## src/rtl/afifo_clear_pkg.sv

```systemverilog
// Shared definitions for the AFIFO synchronous-clear initiator:
// handshake state encoding and the default cycle-counter width.
package afifo_clear_pkg;

    localparam int CLR_CNT_WIDTH = 16;

    typedef enum logic [1:0] {
        ST_IDLE      = 2'd0,
        ST_ASSERT    = 2'd1,
        ST_WAIT_ACK  = 2'd2,
        ST_WAIT_NACK = 2'd3
    } clr_state_e;

endpackage

```

## src/rtl/afifo_clear_ctrl.sv

```systemverilog
// Initiator side of the AFIFO clear handshake: turns clear commands into a
// held request level, runs req/ack four-phase with timeouts, gates FIFO access.
module afifo_clear_ctrl
    import afifo_clear_pkg::*;
#(
    parameter int MIN_HOLD_CYCLES = 8,
    parameter int TIMEOUT_CYCLES  = 1024,
    parameter int CNT_WIDTH       = CLR_CNT_WIDTH
) (
    input  logic main_clk,
    input  logic main_rst_n,
    input  logic clear_start,
    input  logic err_clr,
    input  logic sync_clear_ack,
    output logic sync_clear_req,
    output logic clear_busy,
    output logic block_access,
    output logic clear_pending,
    output logic clear_done,
    output logic clear_timeout
);

    localparam logic [CNT_WIDTH-1:0] MIN_C   = CNT_WIDTH'(MIN_HOLD_CYCLES);
    localparam logic [CNT_WIDTH-1:0] TO_C    = CNT_WIDTH'(TIMEOUT_CYCLES);
    localparam logic [CNT_WIDTH-1:0] CNT_ONE = CNT_WIDTH'(1);

    clr_state_e           r_state, w_state_nxt;
    logic [CNT_WIDTH-1:0] r_cnt, w_cnt_nxt;
    logic                 r_start;
    logic                 r_fail, w_fail_nxt;
    logic                 r_req, w_req_nxt;
    logic                 r_busy;
    logic                 r_pend, w_pend_nxt;
    logic                 r_done, w_done_nxt;
    logic                 r_timeout, w_timeout_nxt;
    logic                 w_to_set;

    // Command capture; the FSM acts on the registered command one cycle later.
    always_ff @(posedge main_clk or negedge main_rst_n) begin
        if (!main_rst_n) begin
            r_start <= 1'b0;
        end else begin
            r_start <= clear_start;
        end
    end

    // Next-state, counter, request and status decode.
    always_comb begin
        w_state_nxt = r_state;
        w_cnt_nxt   = r_cnt;
        w_req_nxt   = r_req;
        w_pend_nxt  = r_pend;
        w_fail_nxt  = r_fail;
        w_done_nxt  = 1'b0;
        w_to_set    = 1'b0;
        case (r_state)
            ST_IDLE: begin
                w_req_nxt = 1'b0;
                // A stale ack from a previous clear must drain before a new request.
                if ((r_start || r_pend) && !sync_clear_ack) begin
                    w_state_nxt = ST_ASSERT;
                    w_req_nxt   = 1'b1;
                    w_pend_nxt  = 1'b0;
                    w_fail_nxt  = 1'b0;
                    w_cnt_nxt   = CNT_ONE;
                end else if (r_start) begin
                    w_pend_nxt = 1'b1;
                end else begin
                    w_pend_nxt = r_pend;
                end
            end
            ST_ASSERT: begin
                w_pend_nxt = r_pend | r_start;
                w_cnt_nxt  = r_cnt + CNT_ONE;
                if (r_cnt == MIN_C) begin
                    if (sync_clear_ack) begin
                        w_state_nxt = ST_WAIT_NACK;
                        w_req_nxt   = 1'b0;
                        w_cnt_nxt   = CNT_ONE;
                    end else begin
                        w_state_nxt = ST_WAIT_ACK;
                    end
                end else begin
                    w_state_nxt = ST_ASSERT;
                end
            end
            ST_WAIT_ACK: begin
                w_pend_nxt = r_pend | r_start;
                w_cnt_nxt  = r_cnt + CNT_ONE;
                if (sync_clear_ack) begin
                    w_state_nxt = ST_WAIT_NACK;
                    w_req_nxt   = 1'b0;
                    w_cnt_nxt   = CNT_ONE;
                end else if (r_cnt == TO_C) begin
                    w_state_nxt = ST_WAIT_NACK;
                    w_req_nxt   = 1'b0;
                    w_fail_nxt  = 1'b1;
                    w_cnt_nxt   = CNT_ONE;
                end else begin
                    w_state_nxt = ST_WAIT_ACK;
                end
            end
            ST_WAIT_NACK: begin
                w_pend_nxt = r_pend | r_start;
                w_req_nxt  = 1'b0;
                w_cnt_nxt  = r_cnt + CNT_ONE;
                if (!sync_clear_ack) begin
                    w_state_nxt = ST_IDLE;
                    w_to_set    = r_fail;
                    w_done_nxt  = ~r_fail;
                end else if (r_cnt == TO_C) begin
                    w_state_nxt = ST_IDLE;
                    w_fail_nxt  = 1'b1;
                    w_to_set    = 1'b1;
                end else begin
                    w_state_nxt = ST_WAIT_NACK;
                end
            end
            default: begin
                w_state_nxt = ST_IDLE;
                w_req_nxt   = 1'b0;
            end
        endcase

        // Setting the sticky flag takes priority over clearing it.
        if (w_to_set) begin
            w_timeout_nxt = 1'b1;
        end else if (err_clr) begin
            w_timeout_nxt = 1'b0;
        end else begin
            w_timeout_nxt = r_timeout;
        end
    end

    // State, counter and registered outputs.
    always_ff @(posedge main_clk or negedge main_rst_n) begin
        if (!main_rst_n) begin
            r_state   <= ST_IDLE;
            r_cnt     <= '0;
            r_fail    <= 1'b0;
            r_req     <= 1'b0;
            r_busy    <= 1'b0;
            r_pend    <= 1'b0;
            r_done    <= 1'b0;
            r_timeout <= 1'b0;
        end else begin
            r_state   <= w_state_nxt;
            r_cnt     <= w_cnt_nxt;
            r_fail    <= w_fail_nxt;
            r_req     <= w_req_nxt;
            r_busy    <= (w_state_nxt != ST_IDLE);
            r_pend    <= w_pend_nxt;
            r_done    <= w_done_nxt;
            r_timeout <= w_timeout_nxt;
        end
    end

    assign sync_clear_req = r_req;
    assign clear_busy     = r_busy;
    assign block_access   = r_busy;
    assign clear_pending  = r_pend;
    assign clear_done     = r_done;
    assign clear_timeout  = r_timeout;

endmodule
```

## config.mk

```make
export PLATFORM = asap7
export DESIGN_NAME = afifo_clear_ctrl
export DESIGN_NICKNAME = d
export VERILOG_FILES = /design/src/rtl/afifo_clear_pkg.sv /design/src/rtl/afifo_clear_ctrl.sv
export SDC_FILE = /design/constraint.sdc
export NUM_CORES = 1
export LEC_CHECK = 0
export ABC_AREA = 0
export BUFFER_PORTS_ARGS = -buffer_cell BUFx2_ASAP7_75t_R
export CORE_MARGIN = 1
export CORE_UTILIZATION = 53
export CORNER = TC
export DETAILED_ROUTE_END_ITERATION = 16
export PLACE_DENSITY_LB_ADDON = 0.12
export REMOVE_ABC_BUFFERS = 1
export SLEW_MARGIN = 15
export SYNTH_ARGS = -nofsm -noshare
export SYNTH_HDL_FRONTEND = slang
export SYNTH_SLANG_ARGS = --single-unit
```

## constraint.sdc

```tcl
# times in ps, capacitances in fF
create_clock -name main_clk -period 263 [get_ports main_clk]
set_input_delay 26.3 -clock main_clk [delete_from_list [all_inputs] [get_ports main_clk]]
set_output_delay 26.3 -clock main_clk [all_outputs]
set_load 1 [all_outputs]
```

==> flow_summary.json, run 1 <==
{
  "cp_max_fo": 2,
  "start_kind": "flop",
  "synth_top_cell_area_share_pct": 47.9,
  "tightest_slew_ps": 95.1,
  "rsz0062_at_grt": "yes",
  "regArea_um2": 9.48,
  "drt_iter0_markers": 29,
  "drive_gt1_share_pct": 43.4,
  "die_area_um2": 65.7,
  "crit_required_ps": 300,
  "final_max_slew_viol_count": 0,
  "place_hpwl_um": 273,
  "cts_made_buffers": 3,
  "setup_violations": 15,
  "multi_input_area_um2": 9.43,
  "max_freq_mhz": 3640,
  "ys.flop_type": "DFFASRHQNx1",
  "endpoint_kind": "flop",
  "wl_m4_um": 20,
  "dr.pass1.iters": 2,
  "post-route-cell-area_um2": 26.9,
  "syn_area_per_cell_um2": 0.153,
  "clkSinkCount": 25,
  "synthTopCellsByCount": "DFFASRHQNx1, INVx1, AND3x1",
  "drt-m2-wl_um": 128,
  "syn-cell-area_um2": 19.8,
  "r2r_start": "r_cnt[6]",
  "root_buffer": "BUFx2",
  "p_leak_nw": 22.8,
  "drcViolationCount": 0,
  "grt_pass1_vias": 1463,
  "core-area_um2": 35.9,
  "boundaryPins": 11,
  "slew_headroom_pct": 70.3,
  "ys_seq_area_share_pct": 47.9,
  "status": "complete, but fails checks",
  "async_reset_ff_share_pct": 100,
  "grt_max_degree": 23,
  "numPortBuffers": 10,
  "ys_warn_count": 1,
  "clock_latency_ps": 51,
  "die_h_um": 8.11,
  "wl_m3_um": 211,
  "reg2reg_slack_ps": -12,
  "period_needed_ps": 275,
  "clock_path_buffers": 2,
  "yosys.cell_count.top_type": "DFFASRHQNx1",
  "rows": 22,
  "critPathArrivalTime_ps": 312,
  "synthCells": 129,
  "cellPowerDensity_nw_per_um2": 16500,
  "num_vias": 1444,
  "total_power_w": 0.000444,
  "synth_cell_type_count": 32,
  "violations": "setup timing",
  "clk_pin_slew_worst_paths_ps": 44,
  "die-width_um": 8.11,
  "irDropWorstVdd_uv": 6240,
  "grt_pass1_wl_um": 640,
  "ys_seq_elements": 25,
  "viasPerCell": 5.80,
  "hp-start": "err_clr",
  "min_path_type": "input pin to flop",
  "fin_nets": 211,
  "period_share_pct": 105,
  "hold_viol_final": 0,
  "num-fill-cells": 203,
  "fin_ws_ps": -11.9,
  "syn_to_final_growth_pct": 36.2,
  "ant_nets": 0,
  "synthTopCellsByArea": "DFFASRHQNx1, AND3x1, XOR2x2, AND2x2, NAND2x1",
  "startpoint": "r_cnt[6]",
  "h-tree-depth": 1,
  "wirelength_um": 368,
  "placed_area_um2": 24.9,
  "floorplan.initialDensity_pct": 55.0,
  "path_class": "flop to flop",
  "antenna_cells": 0,
  "clock_skew_ps": 6.72,
  "grt_overflow": 0,
  "wl_per_cell_um": 1.48,
  "place_congestion": 0.533,
  "cts_tree": "done",
  "max-cap-violations": 0,
  "synth_top_area_cell": "DFFASRHQNx1",
  "grtUsageTotal_pct": 7.55
}
## cells by family (layout without fill, tap and decap cells)
| group | Yosys count | after routing | synth area share (%) |
|---|---|---|---|
| xor+xnor | 5 | 5 | 4.06 |
| simple gates | 58 | 58 | 29.6 |
| buf+inv | 19 | 71 | 5.68 |
| other cells | 1 | 25 | 0.221 |
| flops | 25 | 25 | 47.9 |
| compound gates | 21 | 21 | 12.5 |
## worst max-delay path, stage by stage, from the launching register on
cell,delay [ps]
DFFASRHQNx1,70
OR4x1,46
OR4x1,41
BUFx3,22
OR4x1,42
NAND2x1,13
AND3x2,28
## area by class of cell
type | count | share of cell area (%)
well taps | 44 | 4.76
inverters | 13 | 2.11
clock buffers | 4 | 1.57
repair buffers | 54 | 17.3
tie cells | 25 | 4.06
flip-flops and latches | 25 | 35.2
multi-input cells | 84 | 35.0
## metrics by stage
step	std cells	TNS (ps)	setup slack, ps	hold slack (ps)	util [%]
after floorplan	147	-183	-40.5	5.14	-
after global placement	230	-144	-17.5	31.8	69.2
after detailed placement	230	-193	-23.3	32.4	69.2
after CTS	245	-111	-15.1	1.08	73.5
after global routing	249	-178	-15.2	4.16	75.0
final	249	-97.1	-11.9	4.75	75.0
## sequential cells by signal (all words and copies together), names as in the netlist
signal          count
block_access        1
r_start             1
clear_timeout       1
r_fail              1
r_state             2
clear_done          1
r_cnt              16
sync_clear_req      1
clear_pending       1
## repair_timing
action / CTS / global route
endpoints found under the hold margin: 27 / 1
hold buffers: 6 / 1
pin swaps: 14 / 17
resized for setup: 5 / 3
setup endpoints to repair: 16 / 20
setup buffers: 5 / 3
## placed cells by master (no fill, tap or decap), types with 2 or more instances in the layout
| cell type | instances |
|---|---|
| AND2x2 | 6 |
| AND2x4 | 5 |
| AND3x1 | 10 |
| AND4x1 | 3 |
| AND5x1 | 2 |
| AO21x1 | 4 |
| AO21x2 | 3 |
| BUFx2 | 20 |
| BUFx3 | 34 |
| BUFx6f | 3 |
| DFFASRHQNx1 | 25 |
| INVx1 | 13 |
| NAND2x1 | 7 |
| NAND2x2 | 2 |
| NOR2x1 | 4 |
| OA211x2 | 2 |
| OAI21x1 | 6 |
| OR2x2 | 2 |
| OR3x1 | 7 |
| OR4x1 | 4 |
| OR5x1 | 2 |
| TIEHIx1 | 25 |
| XOR2x2 | 5 |
## where the power goes
part           switching, W  leakage [nW]  internal [W]
sequential        0.0000124          3.93      0.000118
clock             0.0000336         0.512     0.0000278
combinational      0.000117          18.3      0.000135
total              0.000163          22.8      0.000281
## metal layers
layer  global-route usage (%)  share of wire [%]  vias to the layer above
M7                          0                  0                        -
M6                          0                  0                        0
M5                       2.23                2.2                        0
M4                       1.56                5.4                        9
M3                       17.4                 57                       65
M2                       15.3                 35                      799
M1                          -                  -                      571
## worst paths after layout
path                                  to  cells after the start
max                            r_cnt[14]                      6
min                        clear_timeout                      4
max reg2reg                    r_cnt[14]                      6
min reg2reg                clear_pending                      1
max in group asynchronous         r_fail                      4
min in group asynchronous      r_cnt[10]                      3
(Power assumes the default switching activity.)
==> run 2: changes to the inputs <==
--- a/config.mk
+++ b/config.mk
@@ -11,8 +11,8 @@
 export CORE_UTILIZATION = 53
 export CORNER = TC
 export DETAILED_ROUTE_END_ITERATION = 16
+export GPL_TIMING_DRIVEN = 0
 export PLACE_DENSITY_LB_ADDON = 0.12
-export REMOVE_ABC_BUFFERS = 1
 export SLEW_MARGIN = 15
 export SYNTH_ARGS = -nofsm -noshare
 export SYNTH_HDL_FRONTEND = slang
==> run 2 against run 1 <==
Net effect:
- the flow finishes with violations (hold timing, setup timing)
- power down 2.1%
- core utilization is 2.2 points lower
- sequential power about the same
- cell count decreased by 3.2%
- count of clock-buffer cells in the layout is the same
- first-iteration DRC count is 55% lower
- sequential cell count stayed put
- wire length decreased by 6.8%
==> flow_summary.json, run 2 (same netlist as run 1, synthesis figures left out) <==
{
  "reg.largest.list": "r_cnt x16, r_state x2",
  "place_congestion": 0.481,
  "min_path_type": "input pin to async pin",
  "ant_nets": 0,
  "drcViolationCount": 0,
  "wirelength_um": 343,
  "drt_iter0_markers": 13,
  "critPathSlowestCell": "DFFASRHQNx1",
  "cp_max_fo": 5,
  "die_area_um2": 65.7,
  "num-fill-cells": 176,
  "clock_skew_ps": 4.83,
  "violations": "hold timing, setup timing",
  "drt-m2-wl_um": 132,
  "dr.pass1.iters": 2,
  "path_class": "flop to flop",
  "slew_headroom_pct": 66.5,
  "wl_per_cell_um": 1.42,
  "period_needed_ps": 294,
  "reg2reg_slack_ps": -31,
  "top_register": "r_cnt",
  "crit_required_ps": 298,
  "grt_overflow": 0,
  "clk_pin_slew_worst_paths_ps": 41,
  "drive_gt1_share_pct": 40.1,
  "clkSinkCount": 25,
  "grt_pass1_vias": 1279,
  "antenna_cells": 0,
  "startpoint": "r_cnt[3]",
  "endpoint_kind": "flop",
  "hold_viol_final": 3,
  "fin_tns_setup_ps": -201,
  "max-cap-violations": 0,
  "path_buf_inv": 1,
  "start_kind": "flop",
  "fin_nets": 203,
  "cts_tree": "done",
  "boundaryPins": 11,
  "die-width_um": 8.11,
  "grt_max_degree": 26,
  "tightest_slew_ps": 107,
  "period_share_pct": 112,
  "max_freq_mhz": 3410,
  "rows": 22,
  "core-area_um2": 35.9,
  "setup_violations": 15,
  "grt_pass1_wl_um": 563,
  "rsz0062_at_grt": "yes",
  "status": "complete, but fails checks",
  "die_h_um": 8.11,
  "cp_top_family": "simple AND/OR/NAND/NOR gates",
  "irDropWorstVdd_uv": 4940,
  "slowest_delay_ps": 68,
  "largest_register_ffs": 16,
  "grtUsageTotal_pct": 6.44,
  "holdWs_ps": -1.04,
  "wl_m4_um": 26,
  "cts_made_buffers": 3,
  "h-tree-depth": 1,
  "final_max_slew_viol_count": 0,
  "numPortBuffers": 9,
  "place_hpwl_um": 218,
  "num_vias": 1413,
  "mostFrequentLayoutCells": "BUFx3, DFFASRHQNx1, TIEHIx1",
  "clock_latency_ps": 50,
  "root_buffer": "BUFx2",
  "floorplan.initialDensity_pct": 55.0,
  "clock_path_buffers": 2,
  "critPathArrivalTime_ps": 329,
  "syn_to_final_growth_pct": 32.2,
  "wl_m3_um": 176,
  "cellPowerDensity_nw_per_um2": 16600,
  "worstPathCellList": "OR5x1 -> AO21x1 -> BUFx6f -> OR4x1 -> XOR2x2 -> AND2x4",
  "final_common_cell": "BUFx3",
  "p_leak_nw": 21.5,
  "viasPerCell": 5.86,
  "fin_ws_ps": -30.6,
  "r2r_start": "r_cnt[3]"
}
[run 2: timing repair]
| action | in CTS | in global routing |
|---|---|---|
| gates resized for setup | 4 | 1 |
| pin swaps | 13 | 15 |
| gates cloned | 0 | 1 |
| endpoints found under the hold margin | 27 | 0 |
| setup buffers | 18 | 8 |
| setup endpoints to repair | 16 | 18 |
| hold buffers | 4 | 0 |
[run 2: worst paths after layout]
check	depth (start not counted)	end
max	6	r_cnt[11]
min	2	clear_pending
max reg2reg	6	r_cnt[11]
min reg2reg	1	clear_pending
max in group asynchronous	2	r_cnt[8]
min in group main_clk	3	r_start
[run 2: per-stage QoR]
stage          power (W)  std cells  setup WS [ps]  cell area [um2]  utilization [%]
4_1_cts         0.000417        232          -25.0             25.2             70.3
2_1_floorplan   0.000296        153          -32.4             20.9                -
3_3_place_gp    0.000322        206          -42.3             22.8             63.5
3_5_place_dp    0.000324        206          -44.0             22.8             63.5
5_1_grt         0.000451        241          -33.5             26.1             72.7
6_report        0.000435        241          -30.6             26.1             72.7
[run 2: routing by layer]
| layer | up-vias | track usage, % | share of wire [%] |
|---|---|---|---|
| M1 | 555 | - | - |
| M2 | 781 | 15.0 | 38 |
| M3 | 68 | 13.2 | 51 |
| M4 | 9 | 1.50 | 7.6 |
| M5 | 0 | 1.77 | 2.3 |
| M6 | 0 | 0 | 0 |
| M7 | - | 0 | 0 |
[run 2: report_power, final]
| part | total, W | internal (W) | switching [W] |
|---|---|---|---|
| clock network | 0.0000607 | 0.0000278 | 0.0000329 |
| logic | 0.000244 | 0.000130 | 0.000114 |
| registers | 0.000130 | 0.000118 | 0.0000121 |
[run 2: cell type report]
| type | instances | area, um2 | area share (%) |
|---|---|---|---|
| sequential | 25 | 9.48 | 36.3 |
| multi-input combinational | 84 | 9.19 | 35.2 |
| timing repair buffer | 40 | 3.41 | 13.1 |
| tap | 44 | 1.28 | 4.91 |
| tie | 25 | 1.09 | 4.19 |
| buffer | 6 | 0.685 | 2.62 |
| inverter | 13 | 0.569 | 2.18 |
| clock buffer | 4 | 0.423 | 1.62 |
==> run 3: changes to the inputs <==
--- a/config.mk
+++ b/config.mk
@@ -13,6 +13,7 @@
 export DETAILED_ROUTE_END_ITERATION = 16
 export GPL_TIMING_DRIVEN = 0
 export PLACE_DENSITY_LB_ADDON = 0.12
+export SETUP_SLACK_MARGIN = 15.0
 export SLEW_MARGIN = 15
 export SYNTH_ARGS = -nofsm -noshare
 export SYNTH_HDL_FRONTEND = slang
==> run 3 against run 2 <==
Net effect:
- the flow still finishes with violations (hold timing, setup timing)
- sequential share of layout area is essentially flat
- clock power is essentially flat
- cell area is essentially flat
- clock skew grew 0.36 ps
- die area unchanged
- non-clock buffer count shrank 3
- first-iteration DRC count rose to 4.2 times the previous value
- via count increased by 4.0%
==> flow_summary.json, run 3 (same netlist as run 1, synthesis figures left out) <==
{
  "total_power_w": 0.000445,
  "place_hpwl_um": 221,
  "period_share_pct": 108,
  "status": "complete, but fails checks",
  "setup_violations": 18,
  "tightest_slew_ps": 108,
  "max-cap-violations": 0,
  "ant_nets": 0,
  "numPortBuffers": 9,
  "die-width_um": 8.11,
  "grt_overflow": 0,
  "cellPowerDensity_nw_per_um2": 17100,
  "violations": "hold timing, setup timing",
  "grt_pass1_wl_um": 570,
  "crit_required_ps": 303,
  "fin_ws_ps": -22.1,
  "grt_max_degree": 26,
  "p_comb_share_pct": 56.7,
  "wl_per_cell_um": 1.42,
  "clock_path_buffers": 2,
  "die_h_um": 8.11,
  "clock_latency_ps": 50,
  "top_register": "r_cnt",
  "place_ws_ps": -46.5,
  "intPower_w": 0.000281,
  "rsz0062_at_grt": "yes",
  "start_kind": "flop",
  "cp_max_fo": 7,
  "fin_tns_setup_ps": -227,
  "viasPerCell": 6.18,
  "endpoint_kind": "flop",
  "grt_pass1_vias": 1273,
  "drt_iter0_markers": 55,
  "drive_gt1_share_pct": 39.7,
  "h-tree-depth": 1,
  "path_class": "flop to flop",
  "root_buffer": "BUFx2",
  "mostFrequentLayoutCells": "DFFASRHQNx1, TIEHIx1, BUFx3",
  "reg.largest.list": "r_cnt x16, r_state x2",
  "grtUsageTotal_pct": 6.59,
  "slew_headroom_pct": 66.2,
  "drcViolationCount": 0,
  "hold_viol_final": 6,
  "clock_skew_ps": 5.19,
  "irDropWorstVdd_uv": 5720,
  "antenna_cells": 0,
  "final_max_slew_viol_count": 0,
  "num_vias": 1470,
  "place_congestion": 0.497,
  "largest_register_ffs": 16,
  "grt_use_m3_pct": 13.0,
  "m2_usage_pct": 15.8,
  "clkSinkCount": 25,
  "critPathArrivalTime_ps": 325,
  "grt-busiest-layer": "M2",
  "clk_pin_slew_worst_paths_ps": 42,
  "rows": 22,
  "holdWs_ps": -0.519,
  "syn_to_final_growth_pct": 32.1,
  "period_needed_ps": 285,
  "floorplan.initialDensity_pct": 55.0,
  "boundaryPins": 11,
  "wl_m4_um": 35,
  "wirelength_um": 338,
  "core-area_um2": 35.9,
  "wl_m3_um": 167,
  "fin_util_pct": 72.7,
  "pwr-share-seq_pct": 29.6,
  "min_path_type": "input pin to async pin",
  "layoutNonFillerInstCount": 238,
  "cts_made_buffers": 3,
  "p_switching_w": 0.000164,
  "use_m4_pct": 1.75,
  "die_area_um2": 65.7,
  "cts_tree": "done",
  "p_leak_nw": 21.4,
  "dpl.cell_count": 206,
  "dr.pass1.iters": 2,
  "fin_nets": 200,
  "drt-m2-wl_um": 127,
  "max_freq_mhz": 3510,
  "swShare_pct": 36.9,
  "p_clk_share_pct": 13.6
}
[run 3: cell count changes in the layout (fill, tap and decap cells not counted)]
cell | before | now
AND2x2 | 9 | 6
AND2x4 | 2 | 5
BUFx2 | 18 | 17
BUFx3 | 26 | 24
NAND2x1 | 8 | 7
NAND2x2 | 1 | 2
[run 3: layer usage]
metal | share of wire, % | up-vias
M7 | 0 | -
M4 | 10 | 10
M1 | - | 549
M3 | 49 | 107
M5 | 2.1 | 0
M6 | 0 | 0
M2 | 38 | 804
[run 3: power groups by stage]
stage               logic, W  registers (W)  clock network [W]
finish              0.000253       0.000132          0.0000606
global route        0.000263       0.000133          0.0000639
CTS                 0.000242       0.000132          0.0000616
detailed placement  0.000180       0.000145                  0
global placement    0.000178       0.000145                  0
floorplan           0.000155       0.000141                  0
[run 3: final cells by class]
cell class | count | area [um2]
fill | 176 | 9.81
sequential | 25 | 9.48
multi-input combinational | 84 | 9.42
timing repair buffer | 37 | 3.16
tap | 44 | 1.28
tie | 25 | 1.09
buffer | 6 | 0.685
inverter | 13 | 0.569
clock buffer | 4 | 0.423
[run 3: per-stage QoR]
step / hold slack (ps) / cell area [um2]
after CTS: 0.333 / 25.6
after detailed placement: 31.9 / 22.8
final: -0.519 / 26.1
after global routing: 0.769 / 26.1
after floorplan: 5.14 / 20.9
after global placement: 31.8 / 22.8
[run 3: repair_timing]
action,4_1_cts,5_1_grt
pin swaps,16,10
setup endpoints to repair,19,22
resized for setup,7,3
setup buffers,19,4
gates cloned,1,0
endpoints found under the hold margin,27,0
hold buffers,4,0
[run 3: worst max-delay path, stage by stage (launching register included)]
cell and delay [ps]:
DFFASRHQNx1 71, OR5x1 49, AO21x1 29, BUFx6f 22, OR4x1 47, XOR2x2 38, AND2x4 18
[run 3: final timing paths]
check | from | to | slack, ps | cells past startpoint
min | main_rst_n | r_cnt[5] | -0.5 | 2
min in group main_clk | clear_start | r_start | 3 | 3
max in group asynchronous | main_rst_n | clear_timeout | 233 | 2
max | r_cnt[3] | r_cnt[11] | -22 | 6
min reg2reg | r_start | clear_pending | 54 | 1
max reg2reg | r_cnt[3] | r_cnt[11] | -22 | 6
